--- config.mk ---
export PLATFORM = asap7
export DESIGN_NAME = sdm_chan_seq_flat
export DESIGN_NICKNAME = d
export VERILOG_FILES = /design/src/rtl/sdm_chan_seq_if.sv /design/src/rtl/sdm_chan_seq.sv /design/src/flat_wrapper.sv
export SDC_FILE = /design/constraint.sdc
export NUM_CORES = 1
export LEC_CHECK = 0
export ABC_CLOCK_PERIOD_IN_PS = 1590
export BUFFER_PORTS_ARGS = -buffer_cell BUFx3_ASAP7_75t_R
export CORE_ASPECT_RATIO = 0.6
export CORE_UTILIZATION = 48
export CORNER = TC
export DETAILED_ROUTE_END_ITERATION = 12
export PLACE_DENSITY_LB_ADDON = 0.25
export SYNTH_ARGS = -nofsm -noshare
export SYNTH_HDL_FRONTEND = slang
export SYNTH_SLANG_ARGS = --single-unit
--- constraint.sdc ---
# times in ps, capacitances in fF
create_clock -name clk_dlf -period 1590 [get_ports clk_dlf]
set_clock_uncertainty 10 [all_clocks]
set_input_delay 318 -clock clk_dlf [delete_from_list [all_inputs] [get_ports clk_dlf]]
set_output_delay 318 -clock clk_dlf [all_outputs]
set_load 0.5 [all_outputs]
--- src/rtl/sdm_chan_seq_if.sv ---
// ----------------------------------------------------------------------------
// sdm_chan_seq_if
//   Channel-request bus between the channel-control register block (master)
//   and the divider configuration sequencer (slave).
//
//   cfg_valid   master -> slave  request valid (held until accepted)
//   cfg_ready   slave  -> master sequencer can accept a request
//   cfg_n       master -> slave  target integer divide (6 bits)
//   cfg_frac    master -> slave  target fraction (16 bits)
//   cfg_nc_en   master -> slave  enable noise cancellation after settle
//   cfg_nc_coef master -> slave  noise-cancel coefficient (15 bits)
// ----------------------------------------------------------------------------
interface sdm_chan_seq_if;
    logic        cfg_valid;
    logic        cfg_ready;
    logic [5:0]  cfg_n;
    logic [15:0] cfg_frac;
    logic        cfg_nc_en;
    logic [14:0] cfg_nc_coef;

    modport master (
        output cfg_valid,
        output cfg_n,
        output cfg_frac,
        output cfg_nc_en,
        output cfg_nc_coef,
        input  cfg_ready
    );

    modport slave (
        input  cfg_valid,
        input  cfg_n,
        input  cfg_frac,
        input  cfg_nc_en,
        input  cfg_nc_coef,
        output cfg_ready
    );
endinterface

--- src/rtl/sdm_chan_seq.sv ---
// ----------------------------------------------------------------------------
// sdm_chan_seq
//   Configuration sequencer for the sigma-delta fractional-N divider loop.
//   Accepts a channel request, ramps the combined divide word {N, frac} to the
//   target in steps of at most RAMP_STEP per clock, waits SETTLE_CYC clocks,
//   optionally enables noise cancellation for NC_CYC clocks, then reports lock.
//
//   Ports
//     clk_dlf        in   loop-filter clock, rising edge
//     rstn           in   asynchronous active-low reset
//     cfg            slave modport of sdm_chan_seq_if (request handshake)
//     N              out  integer divide to the divider loop
//     sdm_in         out  fraction to the SDM
//     sdm_nc_enable  out  noise-cancel enable to the loop
//     sdm_nc_in      out  noise-cancel coefficient to the loop
//     busy           out  high while ramping / settling / in noise-cancel wait
//     locked         out  high once the sequence has completed
//     cfg_err        out  one-cycle pulse when an out-of-range request is
//                         rejected
// ----------------------------------------------------------------------------
module sdm_chan_seq #(
    parameter int unsigned RAMP_STEP  = 1024,
    parameter int unsigned SETTLE_CYC = 64,
    parameter int unsigned NC_CYC     = 16,
    parameter int unsigned N_MIN      = 8,
    parameter int unsigned N_MAX      = 62,
    parameter int unsigned N_RST      = 31,
    parameter int unsigned FRAC_RST   = 26625
) (
    input  logic                clk_dlf,
    input  logic                rstn,
    sdm_chan_seq_if.slave       cfg,
    output logic [5:0]          N,
    output logic [15:0]         sdm_in,
    output logic                sdm_nc_enable,
    output logic [14:0]         sdm_nc_in,
    output logic                busy,
    output logic                locked,
    output logic                cfg_err
);

    localparam int unsigned CNT_MAX  = (SETTLE_CYC > NC_CYC) ? SETTLE_CYC : NC_CYC;
    localparam int unsigned CNT_W    = $clog2(CNT_MAX + 1);
    localparam logic [21:0] RST_WORD = {6'(N_RST), 16'(FRAC_RST)};

    typedef enum logic [2:0] {
        S_IDLE,
        S_RAMP,
        S_SETTLE,
        S_NC_ON,
        S_LOCKED
    } state_t;

    state_t             state_q, state_d;
    logic [21:0]        cur_q, cur_d;
    logic [21:0]        tgt_q, tgt_d;
    logic               nc_en_q, nc_en_d;
    logic [14:0]        coef_q, coef_d;
    logic [CNT_W-1:0]   cnt_q, cnt_d;
    logic               nce_q, nce_d;
    logic [14:0]        nci_q, nci_d;
    logic               err_q, err_d;

    logic               accept;
    logic               req_in_range;
    logic [21:0]        ramp_word;

    // One ramp step: move toward tgt by min(|tgt-cur|, RAMP_STEP). The step is
    // clamped to the remaining distance, so the word never overshoots or wraps.
    function automatic logic [21:0] ramp_next(input logic [21:0] cur,
                                              input logic [21:0] tgt);
        logic signed [22:0] d;
        logic [22:0]        mag;
        logic [21:0]        step;
        d    = $signed({1'b0, tgt}) - $signed({1'b0, cur});
        mag  = d[22] ? 23'(-d) : 23'(d);
        step = (mag > 23'(RAMP_STEP)) ? 22'(RAMP_STEP) : mag[21:0];
        return d[22] ? (cur - step) : (cur + step);
    endfunction

    assign cfg.cfg_ready = (state_q == S_IDLE) || (state_q == S_LOCKED);
    assign accept        = cfg.cfg_valid && cfg.cfg_ready;
    assign req_in_range  = (cfg.cfg_n >= 6'(N_MIN)) && (cfg.cfg_n <= 6'(N_MAX));
    assign ramp_word     = ramp_next(cur_q, tgt_q);

    always_comb begin
        state_d = state_q;
        cur_d   = cur_q;
        tgt_d   = tgt_q;
        nc_en_d = nc_en_q;
        coef_d  = coef_q;
        cnt_d   = cnt_q;
        nce_d   = nce_q;
        nci_d   = nci_q;
        err_d   = 1'b0;

        case (state_q)
            S_IDLE, S_LOCKED: begin
                if (accept) begin
                    if (!req_in_range) begin
                        // Rejected requests leave everything else untouched.
                        err_d = 1'b1;
                    end else begin
                        tgt_d   = {cfg.cfg_n, cfg.cfg_frac};
                        nc_en_d = cfg.cfg_nc_en;
                        coef_d  = cfg.cfg_nc_coef;
                        nce_d   = 1'b0;
                        nci_d   = '0;
                        state_d = S_RAMP;
                    end
                end
            end
            S_RAMP: begin
                // A zero-distance request still spends one cycle here.
                cur_d = ramp_word;
                if (ramp_word == tgt_q) begin
                    state_d = S_SETTLE;
                    cnt_d   = CNT_W'(SETTLE_CYC - 1);
                end
            end
            S_SETTLE: begin
                if (cnt_q == '0) begin
                    if (nc_en_q) begin
                        // Enable and coefficient land with the first NC_ON cycle.
                        state_d = S_NC_ON;
                        cnt_d   = CNT_W'(NC_CYC - 1);
                        nce_d   = 1'b1;
                        nci_d   = coef_q;
                    end else begin
                        state_d = S_LOCKED;
                    end
                end else begin
                    cnt_d = cnt_q - 1'b1;
                end
            end
            S_NC_ON: begin
                if (cnt_q == '0) begin
                    state_d = S_LOCKED;
                end else begin
                    cnt_d = cnt_q - 1'b1;
                end
            end
            default: begin
                state_d = S_IDLE;
            end
        endcase
    end

    always_ff @(posedge clk_dlf or negedge rstn) begin
        if (!rstn) begin
            state_q <= S_IDLE;
            cur_q   <= RST_WORD;
            tgt_q   <= RST_WORD;
            nc_en_q <= 1'b0;
            coef_q  <= '0;
            cnt_q   <= '0;
            nce_q   <= 1'b0;
            nci_q   <= '0;
            err_q   <= 1'b0;
        end else begin
            state_q <= state_d;
            cur_q   <= cur_d;
            tgt_q   <= tgt_d;
            nc_en_q <= nc_en_d;
            coef_q  <= coef_d;
            cnt_q   <= cnt_d;
            nce_q   <= nce_d;
            nci_q   <= nci_d;
            err_q   <= err_d;
        end
    end

    assign N             = cur_q[21:16];
    assign sdm_in        = cur_q[15:0];
    assign sdm_nc_enable = nce_q;
    assign sdm_nc_in     = nci_q;
    assign cfg_err       = err_q;
    assign busy          = (state_q == S_RAMP) || (state_q == S_SETTLE) || (state_q == S_NC_ON);
    assign locked        = (state_q == S_LOCKED);

endmodule

--- src/flat_wrapper.sv ---
// flat-port wrapper written by rule: the top's interface ports become plain ports
module sdm_chan_seq_flat 
#(
    parameter int unsigned RAMP_STEP  = 1024,
    parameter int unsigned SETTLE_CYC = 64,
    parameter int unsigned NC_CYC     = 16,
    parameter int unsigned N_MIN      = 8,
    parameter int unsigned N_MAX      = 62,
    parameter int unsigned N_RST      = 31,
    parameter int unsigned FRAC_RST   = 26625
)
  (clk_dlf, rstn, N, sdm_in, sdm_nc_enable, sdm_nc_in, busy, locked, cfg_err, cfg_cfg_valid, cfg_cfg_n, cfg_cfg_frac, cfg_cfg_nc_en, cfg_cfg_nc_coef, cfg_cfg_ready);
  sdm_chan_seq_if cfg_i ();
  input  logic clk_dlf;
  input  logic rstn;
  output logic [5:0] N;
  output logic [15:0] sdm_in;
  output logic sdm_nc_enable;
  output logic [14:0] sdm_nc_in;
  output logic busy;
  output logic locked;
  output logic cfg_err;
  input wire logic [$bits(cfg_i.cfg_valid)-1:0] cfg_cfg_valid;
  input wire logic [$bits(cfg_i.cfg_n)-1:0] cfg_cfg_n;
  input wire logic [$bits(cfg_i.cfg_frac)-1:0] cfg_cfg_frac;
  input wire logic [$bits(cfg_i.cfg_nc_en)-1:0] cfg_cfg_nc_en;
  input wire logic [$bits(cfg_i.cfg_nc_coef)-1:0] cfg_cfg_nc_coef;
  output wire logic [$bits(cfg_i.cfg_ready)-1:0] cfg_cfg_ready;
  assign cfg_i.cfg_valid = cfg_cfg_valid;
  assign cfg_i.cfg_n = cfg_cfg_n;
  assign cfg_i.cfg_frac = cfg_cfg_frac;
  assign cfg_i.cfg_nc_en = cfg_cfg_nc_en;
  assign cfg_i.cfg_nc_coef = cfg_cfg_nc_coef;
  assign cfg_cfg_ready = cfg_i.cfg_ready;
  sdm_chan_seq #(.RAMP_STEP(RAMP_STEP), .SETTLE_CYC(SETTLE_CYC), .NC_CYC(NC_CYC), .N_MIN(N_MIN), .N_MAX(N_MAX), .N_RST(N_RST), .FRAC_RST(FRAC_RST)) u_core (.clk_dlf(clk_dlf), .rstn(rstn), .cfg(cfg_i), .N(N), .sdm_in(sdm_in), .sdm_nc_enable(sdm_nc_enable), .sdm_nc_in(sdm_nc_in), .busy(busy), .locked(locked), .cfg_err(cfg_err));
endmodule
### After elaboration in Yosys (flattened, before gate mapping)

Index checks and enable logic that the tools add are counted.

* flip-flop bits (word level): 87
* input bits: 41
* output and inout bits: 42
* logic and storage cells: 72

* add/sub/neg operators: 5
* $lt $le $gt $ge: 3
* equality and inequality tests: 13
* multiplexer cells: 28
* reductions and logical operators: 14

Operator list (count)
* $mux W15: 4
* $mux W22: 2
* $pmux W15 S2: 1
* $mux W7: 4
* $gt A23 B11 Y1 const B: 1
* $mux W23: 1
* $neg A23 Y23: 1
* $sub A22 B22 Y23: 1
* $add A22 B22 Y22: 1
* $eq A22 B22 Y1: 1
* $sub A22 B22 Y22: 1
* $pmux W7 S3: 1
* $mux W3: 6
* $ne A2 B1 Y1 const B: 6
* $pmux W3 S4: 1
* $reduce_and A5 Y1: 2
* $logic_not A7 Y1: 1
* $mux W1: 7
* $sub A7 B1 Y7 const B: 1
* $eq A3 B2 Y1 const B: 2
* $ge A6 B4 Y1 const B: 1
* $le A6 B6 Y1 const B: 1
* $reduce_and A4 Y1: 1
* $eq A3 B1 Y1 const B: 1
* other kinds (11): 14

### Depth between registers and ports, before layout

Gate-level depths: netlist (run 1).

* depth after elaboration: 10
* depth in mapped cells: 32
* gate-level depth less buffers: 28

### Worst setup path after synthesis (run 1)

OpenSTA, ideal clock, no wires.

* kind: register to register
* from: register u_core.tgt_q[1]
* to: register u_core.cnt_q[0]
* data arrival time: 987.9 ps
* required time: 1561.2 ps
* slack: 573.3 ps
* stages on the path, launching flop included: 30
* cell sequence: DFFASRHQNx1 > INVx1 > FAx1 > NOR2x1 > AO221x1 > AO32x1 > AOI22x1 > OA21x2 > XOR2x2 > OA211x2 > BUFx6f > AND3x4 > AO21x1 > XNOR2x2 > AND5x2 > BUFx6f > AND2x2 > AND3x1 > FAx1 > FAx1 > XNOR2x2 > XNOR2x2 > AND4x1 > AND5x1 > AO21x1 > AND3x1 > AND4x1 > AND5x2 > AND3x2 > OA21x2

* cells in the longest elaborated chain, start to end: 10
* elaborated cells on any way between the ends: 11
* classes of those cells: 4 x add/sub; 1 x order compare; 2 x eq/ne; 3 x mux; 1 x reduce/logical

Ends and longest elaborated chain
* from (decl): line sdm_chan_seq.sv:56 `logic [21:0] tgt_q, tgt_d;`
* from (signal assigned): line sdm_chan_seq.sv:163 `tgt_q <= tgt_d;`
* $sub A22 B22 Y23: line sdm_chan_seq.sv:75 `d = $signed({1'b0, tgt}) - $signed({1'b0, cur});`
* $neg A23 Y23: line sdm_chan_seq.sv:76 `mag = d[22] ? 23'(-d) : 23'(d);`
* $mux W23: line sdm_chan_seq.sv:76
* $gt A23 B11 Y1: line sdm_chan_seq.sv:77 `step = (mag > 23'(RAMP_STEP)) ? 22'(RAMP_STEP) : mag[21:0];`
* $mux W22: line sdm_chan_seq.sv:77
* $add A22 B22 Y22 / $sub A22 B22 Y22 (equally long branches): line sdm_chan_seq.sv:78 `return d[22] ? (cur - step) : (cur + step);`
* $mux W22: line sdm_chan_seq.sv:78
* $eq A22 B22 Y1 (*): line sdm_chan_seq.sv:116 `if (ramp_word == tgt_q) begin`
* $ne A2 B1 Y1 (no source line) (*)
* $reduce_and A4 Y1 (no source line) (*)
* to (signal assigned): line sdm_chan_seq.sv:166 `cnt_q <= cnt_d;`
* to (decl): line sdm_chan_seq.sv:59 `logic [CNT_W-1:0] cnt_q, cnt_d;`

Every way passes the cells marked *; elsewhere a longest branch is shown, timed or not.
A chain may end at the register's enable or synchronous reset.

### Final worst setup path (run 1)

Same ends and word-level chain as after synthesis.

==> results of run 1 <==
critical path: cells and delay by family (launching register included):
| family | cells | cell delay [ps] |
|---|---|---|
| xor gates and xnor gates | 2 | 78 |
| adders and majority gates | 3 | 132 |
| buffers and inverters | 3 | 91 |
| and+or+nand+nor | 11 | 403 |
| AOI/OAI and AO/OA | 9 | 278 |
| DFF | 1 | 78 |
cells in the final DEF, fill, tap and decap left out, types with 4 or more instances in the layout:
cell | netlist | final
AND2x2 | 61 | 61
AND3x1 | 62 | 62
AND4x1 | 23 | 23
AND5x2 | 4 | 4
AO21x1 | 87 | 87
AO21x2 | 4 | 4
AO221x1 | 6 | 6
AO22x1 | 14 | 14
AO31x2 | 5 | 5
AO32x1 | 9 | 9
AOI211x1 | 7 | 7
AOI21x1 | 15 | 15
AOI221x1 | 4 | 4
AOI22x1 | 6 | 6
BUFx3 | 8 | 86
BUFx8 | 0 | 9
DFFASRHQNx1 | 87 | 87
INVx1 | 94 | 94
MAJx2 | 11 | 11
NAND2x1 | 67 | 67
NAND3x1 | 10 | 10
NOR2x1 | 79 | 79
OA211x2 | 23 | 23
OA21x2 | 53 | 53
OA22x2 | 6 | 6
OAI21x1 | 13 | 13
OAI22x1 | 19 | 19
OR2x2 | 30 | 30
OR3x1 | 34 | 34
OR4x1 | 20 | 20
OR5x1 | 7 | 7
TIEHIx1 | 1 | 87
XNOR2x1 | 11 | 11
XNOR2x2 | 85 | 85
XOR2x2 | 19 | 19
state kept, by name, summed over array words and instances, names as in the netlist:
register and flops:
u_core.cfg_err 1, u_core.cnt_q 7, u_core.coef_q 15, u_core.cur_q 22, u_core.nc_en_q 1, u_core.sdm_nc_enable 1
u_core.sdm_nc_in 15, u_core.state_q 3, u_core.tgt_q 22
worst min-delay path by stage:
stage	endpoint	cells after the start
floorplan	u_core.sdm_nc_enable	1
global placement	u_core.sdm_nc_in[0]	1
detailed placement	u_core.sdm_nc_in[8]	1
CTS	u_core.sdm_nc_in[0]	1
global route	u_core.sdm_nc_in[2]	1
finish	u_core.sdm_nc_in[2]	1
logic make-up (layout without fill, tap and decap cells):
logic type	count (synthesis)	count (layout)
compound gates	278	278
xor+xnor	118	118
fa+ha+maj	14	14
buf+inv	153	198
flops	87	87
other cells	1	87
simple gates	411	411
routing by layer:
| metal | track usage (%) | vias to the layer above | share of wire [%] |
|---|---|---|---|
| M7 | 0 | - | 0 |
| M3 | 16.86 | 759 | 38 |
| M6 | 0 | 0 | 0.18 |
| M5 | 1.488 | 4 | 1.6 |
| M1 | - | 3838 | - |
| M4 | 5.572 | 71 | 16 |
| M2 | 30.55 | 5881 | 44 |
metrics by stage:
step	std cells	hold WS, ps	util (%)	worst slack (ps)
5_1_grt	1287	46.93	53.66	455.8
6_report	1287	45.79	53.66	486.7
3_3_place_gp	1271	46.32	52.57	520.2
2_1_floorplan	1148	45.23	-	573.3
4_1_cts	1287	45.56	53.66	493.4
3_5_place_dp	1271	47.12	52.57	499.0
layout make-up:
class / count / area (um2)
Fill cell: 1478 / 127.0
Multi-Input combinational cell: 821 / 92.83
Sequential cell: 87 / 32.98
Timing Repair Buffer: 86 / 7.523
Inverter: 96 / 4.228
Tie cell: 87 / 3.805
Tap cell: 94 / 2.741
Clock buffer: 9 / 1.575
Clock inverter: 7 / 1.400
==> summary.md, run 1 <==
| Metric | Value |
|---|---|
| Status | `finished clean` |
| Largest net degree at the start of global routing | `71` |
| Main area contributors after synthesis | `DFFASRHQNx1, XNOR2x2, AO21x1, NOR2x1, NAND2x1` |
| CP max stage delay | `78 ps` |
| Hold Vio Cnt, Final | `0` |
| Worst EP required | `1619 ps` |
| Routed wl M4 | `533 um` |
| Slowest CP cell | `DFFASRHQNx1` |
| DRT antenna net count | `0` |
| Final Cycle Share | `69.39%` |
| Routed M3 length | `1256 um` |
| Min-Delay Startpoint | `u_core.coef_q[2]` |
| CTS Buf Count | `9` |
| Final setup TNS | `0 ps` |
| Reg2reg end | `u_core.cnt_q[0]` |
| Die area | `355.0 um2` |
| Clock sinks | `87` |
| Grt ovf | `0` |
| Count leader, synth | `INVx1` |
| Clock Latency Late Sink | `60 ps` |
| Netlist cell types | `51` |
| HPWL after DPL | `2610 um` |
| Main synth FF type | `DFFASRHQNx1` |
| Register area share after synthesis | `24.39%` |
| Final Critical Period | `1103 ps` |
| Async SR Flop Fraction | `100.0%` |
| Global-route wire length before repair | `4965 um` |
| CP Capture Point | `u_core.cnt_q[0]` |
| CP startpoint | `u_core.tgt_q[1]` |
| Die H | `15 um` |
| Via Count | `10550` |
| Core ar. | `274.1 um2` |
| Synth warnings | `1` |
| Largest family of logic cells by synthesized area | `simple AND/OR/NAND/NOR gates` |
| Io pins | `83` |
| Area after DPL | `144.1 um2` |
| P&R area growth vs syn | `8.777%` |
| Gr usage total | `10.99%` |
| CP Launch Type | `register` |
| Worst path most repeated cell | `AO21x1` |
| TritonRoute pass-1 iters | `4` |
| Hold Path Class | `reg2reg` |
| Fin nets | `1232` |
| Fmax | `906.3 MHz` |
| Area leader, netlist | `DFFASRHQNx1` |
| Post-CTS Resized | `0` |
| Yosys top cell area share | `24.39%` |
| GPL Wtd Cong | `0.6360` |
| CTS tree | `built` |
| Avg Cell Area, Syn | `0.1273 um2` |
| Adder-cell area share of the yosys netlist | `1.520%` |
| Crit Path Max Fanout | `35` |
| Fraction of layout cells with a size suffix above 1 | `35.21%` |
| Crit. End Element | `register` |
| Post-CTS Hold Fix Bufs | `0` |
| Root Buffer | `BUFx8` |
| Slew margin rel. | `28.58%` |
| CTS max path bufs | `2` |
| Most instantiated cells after synthesis | `INVx1, AO21x1, DFFASRHQNx1, XNOR2x2, NOR2x1` |
| Final WL | `3276 um` |
| Ant diodes | `0` |
| Post-synthesis xor/xnor area fraction | `14.15%` |
| Mapped cell area | `135.2 um2` |
| # setup viols final | `0` |
| Worst r2r path cells | `28` |
| Complex-gate fraction of the synthesized area | `23.88%` |
| Worst Path Arrival | `1132 ps` |
| Crit Path Category | `reg2reg` |
| Final Max Slew Viols | `0` |
| Initial Utilization | `49.33%` |
| Final instance area | `147.1 um2` |
| Vias/cell | `8.200` |
| RSZ-0062 raised after global routing | `false` |
| Port Buffers | `82` |
| Post-Syn Instances | `1062` |
| MaxCap Viol Count | `0` |
| Worst Tran Pin Value | `228.6 ps` |
| Die Span X | `23.67 um` |
| Clk slew on worst S/H paths | `21 ps` |
| Setup Buffers After CTS | `0` |
| Number of global-route vias before repair | `8945` |
| DRT iter0 DRCs | `338` |
| Post-synthesis simple-gate area fraction | `29.10%` |
| Wl on M2 | `1427 um` |
| Worst R2R Start | `u_core.tgt_q[1]` |
| Cell Rows | `47` |
| H-tree depth | `3` |
| #FFs+latches synth | `87` |
| Drt drc | `0` |
| WL/cell | `2.545 um` |
| Setup slack, reg-to-reg | `487 ps` |
Power of run 1 is not shown: default switching activity piles up to over one toggle a cycle in this logic, so the estimate is an artifact.
==> inputs of run 2 (changes only) <==
--- a/config.mk
+++ b/config.mk
@@ -5,7 +5,8 @@
 export SDC_FILE = /design/constraint.sdc
 export NUM_CORES = 1
 export LEC_CHECK = 0
-export ABC_CLOCK_PERIOD_IN_PS = 1590
+export ABC_AREA = 1
+export ABC_CLOCK_PERIOD_IN_PS = 1160
 export BUFFER_PORTS_ARGS = -buffer_cell BUFx3_ASAP7_75t_R
 export CORE_ASPECT_RATIO = 0.6
 export CORE_UTILIZATION = 48
==> constraint.sdc (replaced) <==
# times in ps, capacitances in fF
create_clock -name clk_dlf -period 1160 [get_ports clk_dlf]
set_clock_uncertainty 10 [all_clocks]
set_input_delay 232 -clock clk_dlf [delete_from_list [all_inputs] [get_ports clk_dlf]]
set_output_delay 232 -clock clk_dlf [all_outputs]
set_load 0.5 [all_outputs]
==> run 2 against run 1 <==
Global-route usage is 0.14 points lower. Non-clock buffer count is 12 higher. First-iteration DRC count is 21% lower. Core utilization is 0.23 points lower. Critical path depth is 9 higher. Wire length is 11% higher. Synthesized cell count is 26% higher. Highest routed layer is now M5. Setup slack worse by 440 ps. Final area is 17% higher. Sequential cell count stayed put.
==> summary.md, run 2 <==
| Metric | Value |
|---|---|
| Final Cycle Share | `95.78% (was 69.39%)` |
| Worst EP required | `1190 ps (was 1619 ps)` |
| Crit. End Element | `register (unchanged)` |
| Final Max Slew Viols | `0 (unchanged)` |
| Final WL | `3621 um (was 3276 um)` |
| Largest net degree at the start of global routing | `88 (was 71)` |
| Setup slack, reg-to-reg | `49 ps (was 487 ps)` |
| Grt ovf | `0 (unchanged)` |
| TritonRoute pass-1 iters | `4 (unchanged)` |
| Post-Syn Instances | `1340 (was 1062)` |
| Hold Vio Cnt, Final | `0 (unchanged)` |
| Drt drc | `0 (unchanged)` |
| Status | `finished clean (unchanged)` |
| Count leader, synth | `NOR2x1 (was INVx1)` |
| Async SR Flop Fraction | `100.0% (unchanged)` |
| Crit Path Category | `reg2reg (unchanged)` |
| Most instantiated cells after synthesis | `NOR2x1, INVx1, NAND2x1, OAI21x1, AOI21x1 (was INVx1, AO21x1, DFFASRHQNx1, XNOR2x2, NOR2x1)` |
| Commonest non-fill, non-tap cells in the layout | `NOR2x1, INVx1, NAND2x1 (was INVx1, AO21x1, DFFASRHQNx1, TIEHIx1, BUFx3)` |
| Worst R2R Start | `u_core.cur_q[0] (was u_core.tgt_q[1])` |
| Netlist cell types | `41 (was 51)` |
| Die H | `16.02 um (was 15 um)` |
| Slowest CP cell | `DFFASRHQNx1 (unchanged)` |
| Crit-path leading delay family | `simple AND/OR/NAND/NOR gates (unchanged)` |
| Root Buffer | `BUFx8 (unchanged)` |
| Slew margin rel. | `23.03% (was 28.58%)` |
| Die area | `406.3 um2 (was 355.0 um2)` |
| Port Buffers | `82 (unchanged)` |
| CP Capture Point | `u_core.cnt_q[5] (was u_core.cnt_q[0])` |
| H-tree depth | `3 (unchanged)` |
| Main area contributors after synthesis | `DFFASRHQNx1, NOR2x1, NAND2x1, OAI21x1, AOI21x1 (was DFFASRHQNx1, XNOR2x2, AO21x1, NOR2x1, NAND2x1)` |
| Reg2reg end | `u_core.cnt_q[5] (was u_core.cnt_q[0])` |
| Crit Path Max Fanout | `13 (was 35)` |
| Synth warnings | `1 (unchanged)` |
| CTS Buf Count | `9 (unchanged)` |
| Main synth FF type | `DFFASRHQNx1 (unchanged)` |
| Routed wl M4 | `466 um (was 533 um)` |
| Post-synthesis xor/xnor area fraction | `9.811% (was 14.15%)` |
| Number of global-route vias before repair | `10310 (was 8945)` |
| Fin nets | `1535 (was 1232)` |
| Worst path most repeated cell | `NAND2x1 (was AO21x1)` |
| CP Launch Type | `register (unchanged)` |
| Worst Tran Pin Value | `246.3 ps (was 228.6 ps)` |
| Largest family of logic cells by synthesized area | `simple AND/OR/NAND/NOR gates (unchanged)` |
| MaxCap Viol Count | `0 (unchanged)` |
| Core ar. | `321.2 um2 (was 274.1 um2)` |
| Worst r2r path cells | `37 (was 28)` |
| Die Span X | `25.37 um (was 23.67 um)` |
| CTS max path bufs | `2 (unchanged)` |
| Ant diodes | `0 (unchanged)` |
| Top flop regs | `u_core.cur_q (22), u_core.tgt_q (22) (unchanged)` |
| Post-synthesis simple-gate area fraction | `32.13% (was 29.10%)` |
| Io pins | `83 (unchanged)` |
| Adder-cell area share of the yosys netlist | `0.4729% (was 1.520%)` |
| Clk slew on worst S/H paths | `22 ps (was 21 ps)` |
| DRT iter0 DRCs | `267 (was 338)` |
| Crit. path cell count | `37 (was 28)` |
| Post-CTS Resized | `0 (unchanged)` |
| Clock sinks | `87 (unchanged)` |
| CP max stage delay | `73 ps (was 78 ps)` |
| Global-route wire length before repair | `5616 um (was 4965 um)` |
| Vias/cell | `7.420 (was 8.200)` |
| Wl on M2 | `1613 um (was 1427 um)` |
| Routed M3 length | `1489 um (was 1256 um)` |
| Register area share after synthesis | `20.98% (was 24.39%)` |
| Fraction of layout cells with a size suffix above 1 | `20.52% (was 35.21%)` |
| HPWL after DPL | `3040 um (was 2610 um)` |
| DRT antenna net count | `0 (unchanged)` |
| Worst Path Arrival | `1141 ps (was 1132 ps)` |
| CTS tree | `built (unchanged)` |
| Commonest non-fill, non-tap cell in the layout | `NOR2x1 (was INVx1)` |
| P&R area growth vs syn | `9.162% (was 8.777%)` |
| Cell Rows | `51 (was 47)` |
| RSZ-0062 raised after global routing | `false (unchanged)` |
| Final Critical Period | `1111 ps (was 1103 ps)` |
| Clock Latency Late Sink | `61 ps (was 60 ps)` |
| Gr usage total | `10.85% (was 10.99%)` |
| Yosys top cell area share | `20.98% (was 24.39%)` |
| Avg Cell Area, Syn | `0.1173 um2 (was 0.1273 um2)` |
| #FFs+latches synth | `87 (unchanged)` |
| CP startpoint | `u_core.cur_q[0] (was u_core.tgt_q[1])` |
| # setup viols final | `0 (unchanged)` |
| WL/cell | `2.266 um (was 2.545 um)` |
| Fmax | `900.0 MHz (was 906.3 MHz)` |
| Initial Utilization | `48.95% (was 49.33%)` |
| Area leader, netlist | `DFFASRHQNx1 (unchanged)` |
| Hold Path Class | `reg2reg (unchanged)` |
| Worst path bufs/invs | `5 (was 3)` |
| Mapped cell area | `157.2 um2 (was 135.2 um2)` |
| Final setup TNS | `0 ps (unchanged)` |
| GPL Wtd Cong | `0.6247 (was 0.6360)` |
| Via Count | `11860 (was 10550)` |
| Complex-gate fraction of the synthesized area | `27.91% (was 23.88%)` |
-- run 2: changes by cell type in the layout (fill, tap and decap cells not counted), moves of 25 or more --
cell     delta
AND2x2     -39
OAI21x1   +117
XOR2x2     +55
NOR2x1    +117
NAND3x1    +25
OR3x1      -28
OR2x2      -29
XNOR2x2    -65
AOI21x1   +111
NAND2x1   +112
INVx1      +89
OA21x2     -32
AND3x1     -40
-- run 2: how the worst min path moves through the flow --
stage                            endpoint  cells past startpoint             from  slack, ps
after floorplan           u_core.cnt_q[6]                      1  u_core.cnt_q[6]         43
after global placement    u_core.cnt_q[6]                      1  u_core.cnt_q[6]         47
after detailed placement  u_core.cnt_q[6]                      1  u_core.cnt_q[6]         47
after CTS                 u_core.cnt_q[6]                      1  u_core.cnt_q[6]         47
after global routing      u_core.cnt_q[6]                      1  u_core.cnt_q[6]         49
final                     u_core.cnt_q[6]                      1  u_core.cnt_q[6]         48
-- run 2: timing repair --
| item | in CTS | in global routing |
|---|---|---|
| setup buffers | 0 | 7 |
| hold buffers | 0 | 0 |
| endpoints found under the setup margin | 0 | 3 |
-- run 2: cells by family after synthesis --
logic type,after synthesis
compound gates,394
simple gates,507
xor+xnor,96
other cells,1
fa+ha+maj,4
buf+inv,251
flops,87
-- run 2: layout make-up --
class | instances | area (um2)
Tie cell | 87 | 3.805
Clock buffer | 9 | 1.575
Inverter | 207 | 9.594
Sequential cell | 87 | 32.98
Tap cell | 102 | 2.974
Multi-Input combinational cell | 1001 | 110.6
Clock inverter | 7 | 1.502
Fill cell | 1725 | 149.6
Timing Repair Buffer | 98 | 8.631
-- run 2: metal layers --
| layer | vias to the layer above | track usage [%] | share of wire (%) |
|---|---|---|---|
| M1 | 4485 | - | - |
| M4 | 81 | 3.624 | 13 |
| M2 | 6577 | 30.61 | 45 |
| M7 | - | 0 | 0 |
| M6 | 0 | 0 | 0 |
| M5 | 0 | 1.356 | 1.4 |
| M3 | 714 | 17.76 | 41 |
-- run 2: worst register-to-register path: cells and delay by family (launching register included) --
kind | cells | stage delay, ps
adder cells (fa/ha/maj) | 3 | 154
flip-flops | 1 | 73
buffers and inverters | 5 | 114
AO/OA/AOI/OAI | 8 | 235
XOR/XNOR | 2 | 75
AND/OR/NAND/NOR | 19 | 431
-- run 2: metrics by stage --
step / instances / setup slack (ps) / hold slack, ps / utilization [%] / area, um2
2_1_floorplan: 1426 / 167.9 / 43.31 / - / 161.0
3_3_place_gp: 1575 / 64.85 / 47.26 / 52.28 / 167.9
3_5_place_dp: 1575 / 50.01 / 46.76 / 52.28 / 167.9
4_1_cts: 1591 / 46.52 / 46.87 / 53.24 / 171.0
5_1_grt: 1598 / 0.9435 / 49.09 / 53.43 / 171.6
6_report: 1598 / 48.90 / 48.18 / 53.43 / 171.6
Power of run 2 is left out for the same reason.
==> inputs of run 3 (changes only) <==
--- a/config.mk
+++ b/config.mk
@@ -6,10 +6,11 @@
 export NUM_CORES = 1
 export LEC_CHECK = 0
 export ABC_AREA = 1
-export ABC_CLOCK_PERIOD_IN_PS = 1160
+export ABC_CLOCK_PERIOD_IN_PS = 900
 export BUFFER_PORTS_ARGS = -buffer_cell BUFx3_ASAP7_75t_R
+export CAP_MARGIN = 20
 export CORE_ASPECT_RATIO = 0.6
-export CORE_UTILIZATION = 48
+export CORE_UTILIZATION = 56
 export CORNER = TC
 export DETAILED_ROUTE_END_ITERATION = 12
 export PLACE_DENSITY_LB_ADDON = 0.25
==> constraint.sdc (replaced) <==
# times in ps, capacitances in fF
create_clock -name clk_dlf -period 900 [get_ports clk_dlf]
set_clock_uncertainty 10 [all_clocks]
set_input_delay 180 -clock clk_dlf [delete_from_list [all_inputs] [get_ports clk_dlf]]
set_output_delay 180 -clock clk_dlf [all_outputs]
set_load 0.5 [all_outputs]
==> run 3 against run 2 <==
The run now ends with setup timing unresolved. Largest cell class unchanged. Highest routed layer unchanged. Fmax up 17%. Die area shrank 13%. Non-clock buffer count grew 370. Critical path type unchanged. Critical endpoint is now u_core.cnt_q[4].
==> summary.md, run 3 (synthesis results as in run 2) <==
| Metric | Value |
|---|---|
| Status | `finished with violations (was finished clean)` |
| Failing checks | `setup timing` |
| Global-route wire length before repair | `5997 um (was 5616 um)` |
| Port Buffers | `82 (unchanged)` |
| DRT antenna net count | `0 (unchanged)` |
| Number of global-route vias before repair | `12080 (was 10310)` |
| Worst Path Arrival | `981 ps (was 1141 ps)` |
| Die area | `354.0 um2 (was 406.3 um2)` |
| Worst path most repeated cell | `NOR2x1 (was NAND2x1)` |
| Clk slew on worst S/H paths | `24 ps (was 22 ps)` |
| Die H | `14.98 um (was 16.02 um)` |
| Cell Rows | `47 (was 51)` |
| Fin nets | `1905 (was 1535)` |
| Hold Vio Cnt, Final | `0 (unchanged)` |
| Fmax | `1051 MHz (was 900.0 MHz)` |
| Grt ovf | `0 (unchanged)` |
| Commonest non-fill, non-tap cells in the layout | `BUFx3, NOR2x1, INVx1 (was NOR2x1, INVx1, NAND2x1)` |
| Core ar. | `274.1 um2 (was 321.2 um2)` |
| Drt drc | `0 (unchanged)` |
| Clock sinks | `87 (unchanged)` |
| Final Max Slew Viols | `0 (unchanged)` |
| Final WL | `3856 um (was 3621 um)` |
| Final Critical Period | `951.4 ps (was 1111 ps)` |
| CP Launch Type | `register (unchanged)` |
| Root Buffer | `BUFx8 (unchanged)` |
| HPWL after DPL | `3262 um (was 3040 um)` |
| Worst path bufs/invs | `3 (was 5)` |
| Post-CTS Hold Fix Bufs | `0 (unchanged)` |
| Via Count | `13500 (was 11860)` |
| CP max stage delay | `82 ps (was 73 ps)` |
| Initial Utilization | `57.36% (was 48.95%)` |
| Die Span X | `23.63 um (was 25.37 um)` |
| CTS tree | `built (unchanged)` |
| MaxCap Viol Count | `0 (unchanged)` |
| CTS Buf Count | `9 (unchanged)` |
| Worst Tran Pin Value | `227.7 ps (was 246.3 ps)` |
| Ant diodes | `0 (unchanged)` |
| Largest net degree at the start of global routing | `88 (unchanged)` |
| TritonRoute pass-1 iters | `4 (unchanged)` |
| Worst r2r path cells | `36 (was 37)` |
| Worst setup margin | `-51.39 ps (was 48.90 ps)` |
| Area after DPL | `199.5 um2 (was 167.9 um2)` |
| Vias/cell | `6.888 (was 7.420)` |
| GPL Wtd Cong | `0.5896 (was 0.6247)` |
| CTS max path bufs | `2 (unchanged)` |
| Crit Path Category | `reg2reg (unchanged)` |
| Crit-path leading delay family | `simple AND/OR/NAND/NOR gates (unchanged)` |
| RSZ-0062 raised after global routing | `true (was false)` |
| DRT iter0 DRCs | `147 (was 267)` |
| Crit. End Element | `register (unchanged)` |
| Slowest CP cell | `DFFASRHQNx1 (unchanged)` |
| Final instance area | `206.5 um2 (was 171.6 um2)` |
| Final Cycle Share | `105.7% (was 95.78%)` |
| Top flop regs | `u_core.cur_q (22), u_core.tgt_q (22) (unchanged)` |
| Slew margin rel. | `28.86% (was 23.03%)` |
| # setup viols final | `10 (was 0)` |
| Clock Latency Late Sink | `62 ps (was 61 ps)` |
| Hold Path Stages | `1 (unchanged)` |
| Worst EP required | `930 ps (was 1190 ps)` |
| Hold Path Class | `reg2reg (unchanged)` |
| Crit. path cell count | `36 (was 37)` |
| P&R area growth vs syn | `31.35% (was 9.162%)` |
| Gr usage total | `13.18% (was 10.85%)` |
| Crit Path Max Fanout | `8 (was 13)` |
| H-tree depth | `3 (unchanged)` |
| WL/cell | `1.967 um (was 2.266 um)` |
| Commonest non-fill, non-tap cell in the layout | `BUFx3 (was NOR2x1)` |
| Io pins | `83 (unchanged)` |
| Fraction of layout cells with a size suffix above 1 | `37.41% (was 20.52%)` |
run 3: cell types whose count changed in the layout (fill, tap and decap cells not counted), sizes merged:
cell | before | now
INV | 211 | 210
CKINVDC | 3 | 4
BUF | 107 | 477
run 3: repair_timing:
action	4_1_cts	5_1_grt
endpoints found under the setup margin	10	12
pin swaps	44	41
setup buffers	18	12
gates resized for setup	14	10
run 3: through the flow:
step	hold WS [ps]	util [%]	setup TNS [ps]	worst slack (ps)	cells
floorplan	43.31	-	-596.5	-71.95	1426
global placement	46.61	72.80	-330.1	-38.12	1916
detailed placement	45.58	72.80	-451.5	-51.56	1916
CTS	45.91	74.86	-343.4	-42.48	1950
global route	48.57	75.35	-826.8	-90.90	1960
finish	46.17	75.35	-453.6	-51.39	1960
run 3: path summary, 6_finish.rpt:
check / start / end / slack (ps)
setup / recovery: u_core.tgt_q[3] / u_core.cnt_q[4] / -51
hold / removal: u_core.cnt_q[6] / u_core.cnt_q[6] / 46
setup reg to reg: u_core.tgt_q[3] / u_core.cnt_q[4] / -51
hold reg to reg: u_core.cnt_q[6] / u_core.cnt_q[6] / 46
max in group asynchronous: rstn / u_core.cur_q[19] / 625
min in group asynchronous: rstn / u_core.coef_q[8] / 122
run 3: area by class of cell:
type | instances | area [um2]
inverter | 207 | 9.637
clock buffer | 9 | 1.575
timing repair buffer | 468 | 42.43
fill | 1468 | 67.58
clock inverter | 7 | 1.662
multi-input combinational | 1001 | 111.7
tie | 87 | 3.805
sequential | 87 | 32.98
tap | 94 | 2.741
run 3: layer usage:
metal	up-vias	share of wire, %	wire length (um)	track usage, %
M1	5222	-	-	-
M2	7281	39	1518	34.67
M3	915	45	1736	24.15
M4	83	14	530	3.709
M5	0	1.8	71	1.905
M6	0	0	0	0
M7	-	0	0	0
Power of run 3 is left out for the same reason.
